File: src/rtl/display_scan_ctrl_pkg.sv
// Shared constants and types for the multiplexed 7-segment display scanner.
// Holds the digit count, the digit-index type, the scan state encoding and
// a helper that sizes the slot counter.
package display_scan_ctrl_pkg;

  localparam int unsigned NUM_DIGITS = 8;

  typedef logic [2:0] digit_idx_t;

  typedef enum logic {
    SHOW = 1'b0,
    DEAD = 1'b1
  } scan_state_t;

  // Bits needed to count 0..max(a,b)-1 (both arguments are >= 2 in use).
  function automatic int unsigned cnt_width(input int unsigned a,
                                            input int unsigned b);
    int unsigned m;
    m = (a > b) ? a : b;
    return (m < 2) ? 1 : $clog2(m);
  endfunction

endpackage

File: src/rtl/display_scan_ctrl_scan_prescaler.sv
// scan_prescaler: slot counter for the display scanner.
// Latency: done is combinational from the count register (high in the tc cycle).
// Backpressure: none; counts every cycle, clr or rst return it to zero.
//
// Ports:
//   clk   - clock, rising edge
//   rst   - synchronous active-high reset, clears the count
//   clr   - synchronous clear, restarts the slot at zero
//   tc    - terminal count (last count value of the current slot)
//   done  - high while the count equals tc
module scan_prescaler #(
  parameter int unsigned CW = 8
) (
  input  logic          clk,
  input  logic          rst,
  input  logic          clr,
  input  logic [CW-1:0] tc,
  output logic          done
);

  logic [CW-1:0] cnt;

  always_ff @(posedge clk) begin
    if (rst || clr) begin
      cnt <= '0;
    end else begin
      cnt <= cnt + CW'(1);
    end
  end

  assign done = (cnt == tc);

endmodule

File: src/rtl/display_scan_ctrl.sv
// display_scan_ctrl: time-multiplexed anode scanner for an 8-digit display.
// Latency: sel/an/tick/frame_start registered together; digit_en reaches an in 1 cycle.
// Backpressure: none; free-running scan, slot timing never depends on inputs.
//
// Ports:
//   clk         - clock, rising edge
//   rst         - synchronous active-high reset
//   digit_en    - per-digit enable, bit i shows digit i
//   sel         - index of the digit being scanned (digit mux select)
//   an          - active-low anode drive, at most one bit low
//   tick        - one-cycle pulse on every sel change
//   frame_start - one-cycle pulse when sel wraps to 0
//
// Build option: DISP_SCAN_DEADTIME_EN inserts a DEAD_CYCLES all-off guard
// between digits; without it sel advances straight after each SHOW slot.
module display_scan_ctrl
  import display_scan_ctrl_pkg::*;
#(
  parameter int unsigned CLK_DIV = 100000
`ifdef DISP_SCAN_DEADTIME_EN
  , parameter int unsigned DEAD_CYCLES = 1000
`endif
) (
  input  logic             clk,
  input  logic             rst,
  input  logic [7:0]       digit_en,
  output digit_idx_t       sel,
  output logic [7:0]       an,
  output logic             tick,
  output logic             frame_start
);

`ifdef DISP_SCAN_DEADTIME_EN
  localparam int unsigned CW = cnt_width(CLK_DIV, DEAD_CYCLES);
  localparam logic [CW-1:0] DEAD_TC = CW'(DEAD_CYCLES - 1);
`else
  localparam int unsigned CW = cnt_width(CLK_DIV, CLK_DIV);
`endif
  localparam logic [CW-1:0] SHOW_TC = CW'(CLK_DIV - 1);

  scan_state_t   state, next_state;
  digit_idx_t    next_sel;
  logic [7:0]    next_an;
  logic          slot_start;
  logic          done;
  logic [CW-1:0] tc;

  // Every state change starts a fresh count, so the counter is simply
  // cleared whenever it reaches its terminal count.
`ifdef DISP_SCAN_DEADTIME_EN
  assign tc = (state == DEAD) ? DEAD_TC : SHOW_TC;
`else
  assign tc = SHOW_TC;
`endif

  scan_prescaler #(
    .CW (CW)
  ) u_prescaler (
    .clk  (clk),
    .rst  (rst),
    .clr  (done),
    .tc   (tc),
    .done (done)
  );

  always_ff @(posedge clk) begin
    if (rst) begin
      state       <= SHOW;
      sel         <= '0;
      an          <= 8'hFF;
      tick        <= 1'b0;
      frame_start <= 1'b0;
    end else begin
      state       <= next_state;
      sel         <= next_sel;
      an          <= next_an;
      tick        <= slot_start;
      frame_start <= slot_start && (next_sel == '0);
    end
  end

  always_comb begin
    next_state = state;
    next_sel   = sel;
    slot_start = 1'b0;
    case (state)
      SHOW: begin
        if (done) begin
`ifdef DISP_SCAN_DEADTIME_EN
          next_state = DEAD;
`else
          next_sel   = digit_idx_t'(sel + 3'd1);
          slot_start = 1'b1;
`endif
        end
      end
`ifdef DISP_SCAN_DEADTIME_EN
      DEAD: begin
        if (done) begin
          next_state = SHOW;
          next_sel   = digit_idx_t'(sel + 3'd1);
          slot_start = 1'b1;
        end
      end
`endif
      default: next_state = SHOW;
    endcase

    // an is computed from the next state/sel so it lines up with them on
    // the same edge; digit_en is the value present in the current cycle.
    next_an = 8'hFF;
    if ((next_state == SHOW) && digit_en[next_sel]) begin
      next_an = ~(8'b1 << next_sel);
    end
  end

  a_an_onehot0 : assert property (@(posedge clk) disable iff (rst)
    $onehot0(~an));

`ifdef DISP_SCAN_DEADTIME_EN
  a_an_off_in_dead : assert property (@(posedge clk) disable iff (rst)
    (state == DEAD) |-> (an == 8'hFF));
`endif

endmodule

File: config.mk
export PLATFORM = ihp-sg13g2
export DESIGN_NAME = display_scan_ctrl
export DESIGN_NICKNAME = d
export VERILOG_FILES = /design/src/rtl/display_scan_ctrl_pkg.sv /design/src/rtl/display_scan_ctrl_scan_prescaler.sv /design/src/rtl/display_scan_ctrl.sv
export SDC_FILE = /design/constraint.sdc
export NUM_CORES = 1
export LEC_CHECK = 0
export BUFFER_PORTS_ARGS = -buffer_cell sg13g2_buf_4
export CAP_MARGIN = 20
export CORE_MARGIN = 20
export CORE_UTILIZATION = 51
export DETAILED_ROUTE_END_ITERATION = 6
export GPL_ROUTABILITY_DRIVEN = 1
export MAX_ROUTING_LAYER = Metal4
export PLACE_DENSITY = 0.79
export SETUP_SLACK_MARGIN = 0.2
export SYNTH_ARGS = -nofsm -noshare
export SYNTH_HDL_FRONTEND = slang
export SYNTH_SLANG_ARGS = --single-unit
export TNS_END_PERCENT = 20
File: constraint.sdc
create_clock -name clk -period 1.1 [get_ports clk]
set_input_delay 0.165 -clock clk [delete_from_list [all_inputs] [get_ports clk]]
set_output_delay 0.165 -clock clk [all_outputs]
set_load 0.03 [all_outputs]
-- Word-level counts from Yosys, hierarchy flattened
Cells that the tools add are included.
- add/subtract/negate cells: 2
- $lt $le $gt $ge: 1
- eq/ne operators: 1
- shifts and indexed selects: 1
- muxes and demuxes: 4
- bitwise logic cells: 2
- reductions and logical operators: 4
- operators by type and width (operator ; number):
    17-bit by 1-bit adder with 17-bit output (second input constant) ; 1
    17-bit == test (second input constant) ; 1
    8-bit inverter ; 1
    1-bit by 3-bit << shifter with 8-bit output (first input constant) ; 1
    3-bit by 4-bit less-than comparator with 1-bit output (second input constant) ; 1
    3-bit by 1-bit adder with 3-bit output (second input constant) ; 1
    1-bit binary-select mux with 3-bit select ; 1
    3-bit zero test ; 1
    3-bit 2-to-1 mux ; 1
    1-bit 2-to-1 mux ; 2
    2-bit OR reduction ; 1
    1-bit logical AND ; 1
    1-bit logical OR ; 1
    1-bit inverter ; 1
- bits in registers: 30
- bits of input ports: 10
- output and inout port bits: 13
- logic and storage cells: 20

-- Logic depth before layout (Yosys ltp)
Gate-level depths: netlist (run 1).
- depth after elaboration: 6
- depth in mapped cells: 8
- depth with buffers taken out: 6

-- Cells and area by module
Synthesis (run 1) repeated with hierarchy kept, for this count alone.
- cell total of the unflattened synthesis: 185
- area total of the unflattened synthesis: 3108.0 um^2
- modules (own cells, without submodules) (module ; instances ; cells each ; area each (um^2) ; seq. area each (um^2)):
    scan_prescaler ; 1 ; 109 ; 1819.8 ; 832.8
    display_scan_ctrl ; 1 ; 76 ; 1288.1 ; 636.9

-- Worst setup path after synthesis (run 1)
OpenSTA, ideal clock, no wires.
- kind: reg-to-reg
- start point: register u_prescaler.cnt[0]
- end point: register an[7]
- library setup time: 0.140 ns
- data arrival time: 1.075 ns
- data required time: 0.960 ns
- path slack: -0.114 ns
- cell stages (with the launch flop): 8
- buffers on the path: 1
- period minus slack after synthesis: 1.214 ns
- path through: dfrbpq_1 -> and4_1 -> and2_1 -> and4_1 -> buf_8 -> mux2_1 -> o21ai_1 -> nand4_1
- word-level cells in the longest chain between the ends: 6
- elaborated cells on any way between the ends: 8
- classes of those cells: eq/ne: 1; shift: 1; mux: 3; bitwise: 2; reduce/logical: 1
- ends and longest elaborated chain (what ; RTL line ; RTL):
    from (decl) ; display_scan_ctrl_scan_prescaler.sv:21 ; logic [CW-1:0] cnt;
    from (signal assigned) ; display_scan_ctrl_scan_prescaler.sv:27 ; cnt <= cnt + CW'(1);
    17-bit == test (*) ; display_scan_ctrl_scan_prescaler.sv:31 ; assign done = (cnt == tc);
    3-bit 2-to-1 mux (*) ; display_scan_ctrl.sv:88 ; if (done) begin
    1-bit binary-select mux with 3-bit select ; display_scan_ctrl.sv:112 ; if ((next_state == SHOW) && digit_en[next_sel]) begin
    1-bit 2-to-1 mux (implied by the code) ; display_scan_ctrl.sv:112 ;
    1-bit inverter (no source line) ; n/a ;
    2-bit OR reduction (no source line) ; n/a ;
    to (signal assigned) ; display_scan_ctrl.sv:76 ; an <= next_an;
    to (decl) ; display_scan_ctrl.sv:28 ; output logic [7:0] an,
Every way passes the cells marked *; elsewhere a longest branch is shown, timed or not. The select of a mux whose other input is x is not followed.
A chain may end at the register's enable or synchronous reset.

-- Final worst setup path (run 1)
- start point: register u_prescaler.cnt[1]
- end point: register an[7]
The elaborated chain is that of the path after synthesis.

==> metrics.txt, run 1 <==
Num Clock Sinks 30; initial antenna violation count 0; failing checks negative setup slack; max-fanout violation count 0; Final GP Congestion 0.580; fin util 77.5%; post-route ant nets 0; Die X 114 µm; Post-DP Area 0.00361 mm²; Initial Utilization 56.2%; worst skew pair latency 0.22 ns; largest net degree at the start of global routing 9; initial drt markers 50; P per Cell Area 551 mW/mm²; Worst path top cell family by delay simple AND/OR/NAND/NOR gates; Tapcells 0; Crit Path Category flip-flop to flip-flop; DIE HEIGHT 114 µm; TNS Setup -2.85 ns; dominant cell type by area after synthesis dfrbpq_1; H-tree lvl count 3; Routed WL per cell 19.0 µm; drt via density 5.11; crit path cell chain and4_1, and2_1, and4_2, buf_8, mux2_1, o21ai_1, nand4_1; DP Wirelength 3940 µm; Layout fillers 211; CTS Buf Count 9; Via Count 1359; max cap viols 0; placed cells 242; Synth Register Bits 30; worst path bufs/invs 1; count of different cell masters after synthesis 28; Final Cycle Share 117%; commonest non-fill, non-tap cell in the layout buf_1; achievable frequency 779 MHz; Slew Limit Headroom 92.3%; Critical Path Fanout Max 7; total grt overflow 0; most frequent cells in the layout buf_1, buf_4, tiehi; core area 0.00503 mm²; clk buf depth 2; num rows 18; WP data required 1.18 ns; Hold Vio Cnt, Final 0; Syn-to-layout area delta 37.9%; DRT Pass-1 Iters 4; Main synth FF type dfrbpq_1; final number of max-transition violations 0; leak pwr 96.3 nW; Post-Route WL 5060 µm; Root Driver buf_4; Peak VDD IR 0.00672 V; Design Area, Final 0.00390 mm²; crit path max-delay cell type and4_2; ANT cells 0; Ys Warns 1; Synth top area share 52.0%; first-pass GRT wire length 8100 µm; CP startpoint kind flip-flop; Cell Area, Synth 0.00283 mm²; port buffer count 22; Final nets 272; RSZ-0062 raised after global routing true; max incr delay on CP 0.22 ns; DRC errors left 0; number of global-route vias before repair 1395; die area 0.0131 mm²; outcome finished, violations left; Critical Path AT 1.36 ns; Mapped Cells 160; skew final 0.00558 ns; Layout Cells excl Fill 266; Worst-Margin Slew 0.192 ns; post-synthesis average cell area 17.7 µm²; hold crit path type input port to flip-flop; share of layout cells above drive strength 1 22.2%; clock period minus worst slack 1.28 ns; Synth area leaders dfrbpq_1, nor2_1, xor2_1; hold slack 0.114 ns; cts hold-fix bufs 0; Tot GR Track Use 7.94%; Setup WS post-layout -0.184 ns; Worst setup EP type flip-flop; setup violators final 25; clk slew on worst S/H paths 0.04 ns; CTS tree built; I/O Pins 23; register area share after synthesis 52.0%
-- power by group --
group	switching, mW	internal, mW
registers	0.00313	1.45
clock network	0.265	0.345
logic	0.0445	0.0413
total	0.312	1.83
-- kinds of logic after synthesis --
kind of cell | count (synthesis) | share of synthesized area, %
AO/OA/AOI/OAI | 16 | 5.26
XOR/XNOR | 18 | 9.24
buffers and inverters | 13 | 4.30
flip-flops | 30 | 52.0
multiplexers | 6 | 3.85
other | 1 | 0.257
AND/OR/NAND/NOR | 76 | 25.1
-- final cells by class --
cell class	instances	area [µm²]	share of cell area (%)
clock buffers	13	160	4.09
tie cells	30	218	5.58
flip-flops and latches	30	1480	37.9
inverters	5	27.2	0.698
multi-input cells	116	1270	32.6
repair buffers	70	735	18.8
clock inverters	2	10.9	0.279
-- through the flow --
stage / power [mW] / setup WS [ns]
after floorplan: 1.51 / -0.0685
after global placement: 1.55 / -0.0984
after detailed placement: 1.55 / -0.201
after CTS: 2.16 / -0.171
after global routing: 2.22 / -0.281
final: 2.15 / -0.184
-- worst reg2reg max path, stage delays in order (launching register included) --
cell and delay (ns):
dfrbpq_2 0.19, and4_1 0.17, and2_1 0.10, and4_2 0.22, buf_8 0.10, mux2_1 0.18, o21ai_1 0.06, nand4_1 0.12
-- synthesized netlist by cell type, types with 6 or more instances --
library cell and count:
a21oi_1 7, dfrbpq_1 30, mux2_1 6, nand2_1 11
nand4_1 8, nor2_1 21, o21ai_1 8, xnor2_1 8
xor2_1 10
-- path summary, 6_finish.rpt --
| path | from | endpoint | slack [ns] | depth (start not counted) |
|---|---|---|---|---|
| setup / recovery | u_prescaler.cnt[1]$_SDFF_PP0_ | an[7]$_SDFF_PP1_ | -0.18 | 7 |
| hold reg to reg | u_prescaler.cnt[0]$_SDFF_PP0_ | u_prescaler.cnt[0]$_SDFF_PP0_ | 0.37 | 2 |
| setup reg to reg | u_prescaler.cnt[1]$_SDFF_PP0_ | an[7]$_SDFF_PP1_ | -0.18 | 7 |
| hold / removal | digit_en[5] | an[5]$_SDFF_PP1_ | 0.11 | 2 |
-- sequential cells by signal (all words and copies together) (netlist names) --
| signal | cells |
|---|---|
| u_prescaler.cnt | 17 |
| tick | 1 |
| frame_start | 1 |
| an | 8 |
| sel | 3 |
-- metal layers --
layer   up-vias  global-route usage [%]  routed length, µm
Metal5        -                       -                  0
Metal4        0                       0                149
Metal3       38                    8.31               1930
Metal2      576                    15.4               2980
Metal1      745                       -                  -
-- timing repair --
action	4_1_cts	5_1_grt
setup endpoints to repair	27	26
pin swaps	7	5
setup buffers	5	4
endpoints found under the hold margin	0	0
gates resized for setup	9	3
Power figures use the tool's default switching activity.
==> inputs of run 2 (changes only) <==
--- a/config.mk
+++ b/config.mk
@@ -8,11 +8,11 @@
 export BUFFER_PORTS_ARGS = -buffer_cell sg13g2_buf_4
 export CAP_MARGIN = 20
 export CORE_MARGIN = 20
-export CORE_UTILIZATION = 51
+export CORE_UTILIZATION = 57
 export DETAILED_ROUTE_END_ITERATION = 6
 export GPL_ROUTABILITY_DRIVEN = 1
 export MAX_ROUTING_LAYER = Metal4
-export PLACE_DENSITY = 0.79
+export PLACE_DENSITY = 0.83
 export SETUP_SLACK_MARGIN = 0.2
 export SYNTH_ARGS = -nofsm -noshare
 export SYNTH_HDL_FRONTEND = slang
==> constraint.sdc (replaced) <==
create_clock -name clk -period 1.33 [get_ports clk]
set_input_delay 0.0665 -clock clk [delete_from_list [all_inputs] [get_ports clk]]
set_output_delay 0.0665 -clock clk [all_outputs]
set_load 0.03 [all_outputs]
==> metrics.txt, run 2 (synthesis results as in run 1) <==
Tot GR Track Use 8.57% (+0.63 points); Critical Path AT 1.39 ns (+0.03 ns); initial drt markers 55 (+10%); RR Startpoint u_prescaler.cnt[7]$_SDFF_PP0_; Tapcells 0 (unchanged); crit path max-delay cell type and4_2; WP data required 1.42 ns (+0.24 ns); clk buf depth 2 (unchanged); most frequent cells in the layout buf_4, tiehi, dfrbpq_1, buf_1, nor2_1; H-tree lvl count 3 (unchanged); core area 0.00450 mm² (-10%); drt via density 5.51 (+7.8%); commonest non-fill, non-tap cell in the layout buf_4; number of global-route vias before repair 1390 (-0.36%); max-fanout violation count 0 (unchanged); Initial Utilization 62.8% (+6.6 points); max cap viols 0 (unchanged); setup violators final 0 (-100%); Final GP Congestion 0.613 (+5.7%); crit path cell chain inv_1, nor4_1, and4_2, buf_8, a21oi_1, nor4_2, o21ai_1; num rows 17 (-1); Syn-to-layout area delta 33.3%; Die X 110 µm (-3.5%); Post-Route WL 5230 µm (+3.4%); leak pwr 72.1 nW (-25%); achievable frequency 769 MHz (-1.2%); largest registers u_prescaler.cnt: 17 flops, an: 8 flops, sel: 3 flops; Design Area, Final 0.00377 mm² (-3.4%); Num Clock Sinks 30 (unchanged); Worst setup EP type flip-flop; skew final 0.00952 ns (+0.00394 ns); final number of max-transition violations 0 (unchanged); R2R cell count 7 (unchanged); hold slack 0.0249 ns (-0.0892 ns); DRT Pass-1 Iters 4 (unchanged); hold crit path type input port to flip-flop; P per Cell Area 477 mW/mm² (-13%); DRC errors left 0 (unchanged); fin util 83.7% (+6.2 points); worst skew pair latency 0.22 ns (about the same); Reg2Reg Setup Slack 0.03 ns (+0.21 ns); I/O Pins 23 (unchanged); Layout Cells excl Fill 248 (-6.8%); Root Driver buf_4; DIE HEIGHT 110 µm (-3.5%); Critical Path Fanout Max 7 (unchanged); Peak VDD IR 0.00363 V (-46%); hold endpoint an[1]$_SDFF_PP1_; clk slew on worst S/H paths 0.04 ns (about the same); multi-input logic area 0.00128 mm² (+0.86%); Hold Crit Start digit_en[1]; first-pass GRT wire length 8240 µm (+1.8%); Layout fillers 168 (-20%); max incr delay on CP 0.26 ns (+0.04 ns); Final Cycle Share 97.7% (-19 points); placed cells 222 (-8.3%); post-route ant nets 0 (unchanged); CTS Buf Count 9 (unchanged); Routed WL per cell 21.1 µm (+11%); CTS tree built; RSZ-0062 raised after global routing true; Worst-Margin Slew 0.208 ns (+0.0165 ns); Final nets 253 (-7.0%); die area 0.0122 mm² (-6.9%); port buffer count 22 (unchanged); share of layout cells above drive strength 1 22.6% (+0.40 points); FF+latch area 0.00148 mm² (unchanged); Post-DP Area 0.00344 mm² (-4.8%); Crit Path Category flip-flop to flip-flop; Slew Limit Headroom 91.7% (-0.66 points); reg2reg end an[4]$_SDFF_PP1_; DP Wirelength 3680 µm (-6.5%); max reg flops 17 (unchanged); Hold Vio Cnt, Final 0 (unchanged); CP startpoint kind flip-flop; Via Count 1366 (+0.52%); clock period minus worst slack 1.30 ns (+0.0156 ns); largest net degree at the start of global routing 9 (unchanged); total grt overflow 0 (unchanged); outcome complete, no violations; ANT cells 0 (unchanged); initial antenna violation count 0 (unchanged); Largest Register u_prescaler.cnt; Hold Path Stages 2 (unchanged)
run 2: metrics by stage:
stage | worst slack, ns | total power, mW | TNS [ns]
3_3_place_gp | 0.0884 | 1.27 | 0
3_5_place_dp | 0.0249 | 1.27 | 0
5_1_grt | -0.0277 | 1.85 | -0.0409
2_1_floorplan | 0.161 | 1.25 | 0
4_1_cts | 0.0953 | 1.80 | 0
6_report | 0.0304 | 1.80 | 0
run 2: where the power goes:
group	total [mW]	internal [mW]	switching, mW
sequential	1.20	1.20	0.00287
clock	0.526	0.294	0.232
combinational	0.0699	0.0321	0.0378
run 2: what timing repair did:
item / 4_1_cts / 5_1_grt
setup endpoints to repair: 22 / 23
setup buffers: 9 / 0
hold endpoints to repair: 0 / 1
gates resized for setup: 8 / 8
hold buffers: 0 / 1
pin swaps: 6 / 11
run 2: layout make-up:
class	count	share of cell area, %
Clock buffer	14	4.43
Clock inverter	2	0.289
Inverter	5	0.722
Multi-Input combinational cell	116	34.0
Sequential cell	30	39.2
Tie cell	30	5.78
Timing Repair Buffer	51	15.6
run 2: how the worst max path moves through the flow:
stage	startpoint	to	slack, ns	depth (start not counted)
2_1_floorplan	u_prescaler.cnt[1]$_SDFF_PP0_	an[6]$_SDFF_PP1_	0.16	8
3_3_place_gp	u_prescaler.cnt[2]$_SDFF_PP0_	u_prescaler.cnt[14]$_SDFF_PP0_	0.09	8
3_5_place_dp	u_prescaler.cnt[2]$_SDFF_PP0_	u_prescaler.cnt[14]$_SDFF_PP0_	0.02	8
4_1_cts	u_prescaler.cnt[1]$_SDFF_PP0_	u_prescaler.cnt[14]$_SDFF_PP0_	0.1	8
5_1_grt	u_prescaler.cnt[1]$_SDFF_PP0_	an[4]$_SDFF_PP1_	-0.03	7
6_report	u_prescaler.cnt[7]$_SDFF_PP0_	an[4]$_SDFF_PP1_	0.03	7
run 2: critical path, delay by kind of cell (launching register included):
family,cells,cell delay (ns)
AOI/OAI and AO/OA,2,0.20
and+or+nand+nor,3,0.64
DFF,1,0.18
buffers and inverters,2,0.14
run 2: per-layer routing:
layer / global-route usage, % / vias to the layer above / wire (µm)
Metal4: 0.0786 / 0 / 249
Metal1: - / 711 / -
Metal2: 16.2 / 601 / 2850
Metal3: 9.21 / 54 / 2130
Metal5: - / - / 0
==> inputs of run 3 (changes only) <==
--- a/config.mk
+++ b/config.mk
@@ -7,6 +7,7 @@
 export LEC_CHECK = 0
 export BUFFER_PORTS_ARGS = -buffer_cell sg13g2_buf_4
 export CAP_MARGIN = 20
+export CORE_ASPECT_RATIO = 1.1
 export CORE_MARGIN = 20
 export CORE_UTILIZATION = 57
 export DETAILED_ROUTE_END_ITERATION = 6
==> metrics.txt, run 3 (synthesis results as in run 1) <==
Metal4 wire length 273 µm (+9.6%); final number of max-transition violations 0 (unchanged); clk buf depth 2 (unchanged); Slew Limit Headroom 92.9% (+1.2 points); clk slew on worst S/H paths 0.06 ns (+0.02 ns); Root Driver buf_2; max cap viols 0 (unchanged); initial drt markers 57 (+3.6%); Worst setup EP type flip-flop; max-fanout violation count 0 (unchanged); CTS tree built; Final GP Congestion 0.594 (-3.0%); Peak VDD IR 0.00245 V (-32%); CP startpoint kind flip-flop; core area 0.00454 mm² (+0.81%); Largest Register u_prescaler.cnt; skew final 0.0127 ns (+0.00318 ns); most frequent cells in the layout tiehi, dfrbpq_1, buf_1; Crit Path Category flip-flop to flip-flop; RSZ-0062 raised after global routing true; wl on Metal2 3220 µm (+13%); total grt overflow 0 (unchanged); largest registers u_prescaler.cnt: 17 flops, an: 8 flops, sel: 3 flops; drt via density 5.55 (+0.73%); CTS Buf Count 9 (unchanged); Critical Path Fanout Max 7 (unchanged); DRC errors left 0 (unchanged); number of global-route vias before repair 1347 (-3.1%); placed cells 222 (unchanged); outcome finished, violations left; Worst-Margin Slew 0.179 ns (-0.0297 ns); Via Count 1387 (+1.5%); DRT Pass-1 Iters 4 (unchanged); ANT cells 0 (unchanged); Layout Cells excl Fill 250 (+0.81%); worst skew pair latency 0.24 ns (+0.02 ns); Die X 107 µm (-3.0%); port buffer count 22 (unchanged); Initial Utilization 62.3% (-0.50 points); H-tree lvl count 3 (unchanged); Routed WL per cell 22.2 µm (+5.1%); Post-DP Area 0.00345 mm² (+0.37%); share of layout cells above drive strength 1 23.2% (+0.62 points); Tot GR Track Use 8.93% (+0.36 points); Tapcells 0 (unchanged); Metal3 wire len 2040 µm (-4.0%); Final nets 255 (+0.79%); Design Area, Final 0.00376 mm² (-0.29%); achievable frequency 721 MHz (-6.2%); initial antenna violation count 0 (unchanged); Power, Total 1.67 mW (-6.8%); die area 0.0122 mm² (about the same); clock period minus worst slack 1.39 ns (+0.0866 ns); Syn-to-layout area delta 32.9%; Final Cycle Share 104% (+6.5 points); post-route ant nets 0 (unchanged); num rows 18 (+1); Max Used Layer Metal4; hold crit path type input port to flip-flop; largest net degree at the start of global routing 9 (unchanged); max reg flops 17 (unchanged); P per Cell Area 446 mW/mm² (-6.5%); leak pwr 73.0 nW (+1.2%); I/O Pins 23 (unchanged); first-pass GRT wire length 8350 µm (+1.3%); Post-Route WL 5540 µm (+5.9%); Hold Vio Cnt, Final 0 (unchanged); setup violators final 2 (+2); Num Clock Sinks 30 (unchanged); Setup WS post-layout -0.0562 ns (-0.0866 ns); DIE HEIGHT 114 µm (+3.1%); WP data required 1.42 ns (about the same); failing checks negative setup slack; commonest non-fill, non-tap cell in the layout tiehi; DP Wirelength 3890 µm (+5.8%); Critical Path AT 1.47 ns (+0.08 ns)
==> run 3: changes by cell type in the layout (fill, tap and decap cells not counted), sizes merged <==
cell,delta
dlygate4sd3,+2
==> run 3: critical path, stage by stage (launching register included) <==
cell and delay, ns:
dfrbpq_2 0.19, and4_1 0.18, and2_1 0.12, and4_2 0.21, buf_8 0.10, mux2_1 0.13, buf_1 0.09, nand2_1 0.09
o21ai_1 0.13
==> run 3: worst paths after layout <==
kind                            cells past startpoint                             end                            from  slack (ns)
worst max-delay path                                8                an[0]$_SDFF_PP1_   u_prescaler.cnt[1]$_SDFF_PP0_       -0.06
worst max register to register                      8                an[0]$_SDFF_PP1_   u_prescaler.cnt[1]$_SDFF_PP0_       -0.06
worst min-delay path                                4                an[4]$_SDFF_PP1_                     digit_en[4]        0.13
worst min register to register                      2  u_prescaler.cnt[10]$_SDFF_PP0_  u_prescaler.cnt[10]$_SDFF_PP0_        0.35
==> run 3: metrics by stage <==
step           TNS (ns)  setup WS (ns)  utilization, %  hold WS [ns]
2_1_floorplan         0          0.161               -         0.140
3_3_place_gp          0         0.0429            76.1         0.204
3_5_place_dp    -0.0355        -0.0158            76.1         0.208
5_1_grt          -0.488         -0.142            82.8         0.104
6_report        -0.0673        -0.0562            82.8         0.128
4_1_cts               0         0.0818            81.3       0.00183
==> run 3: power by group <==
group | internal (mW) | switching [mW]
Combinational | 0.0357 | 0.0403
Clock | 0.179 | 0.224
Sequential | 1.19 | 0.00318
Total | 1.41 | 0.267
==> run 3: routing by layer <==
| metal | vias up | track usage, % |
|---|---|---|
| Metal3 | 52 | 9.40 |
| Metal4 | 0 | 0 |
| Metal1 | 708 | - |
| Metal2 | 627 | 17.3 |
| Metal5 | - | - |
==> run 3: timing repair <==
action / CTS / global route
gates resized for setup: 7 / 4
hold buffers: 2 / 1
gates cloned: 0 / 0
pin swaps: 2 / 7
setup buffers: 5 / 4
setup endpoints to repair: 23 / 24
endpoints found under the hold margin: 2 / 1
==> run 3: area by class of cell <==
type                    instances  area, µm²
flip-flops and latches         30       1480
multi-input cells             116       1300
fillers                       173        782
repair buffers                 53        611
tie cells                      30        218
clock buffers                  14        118
inverters                       5       27.2
clock inverters                 2       10.9
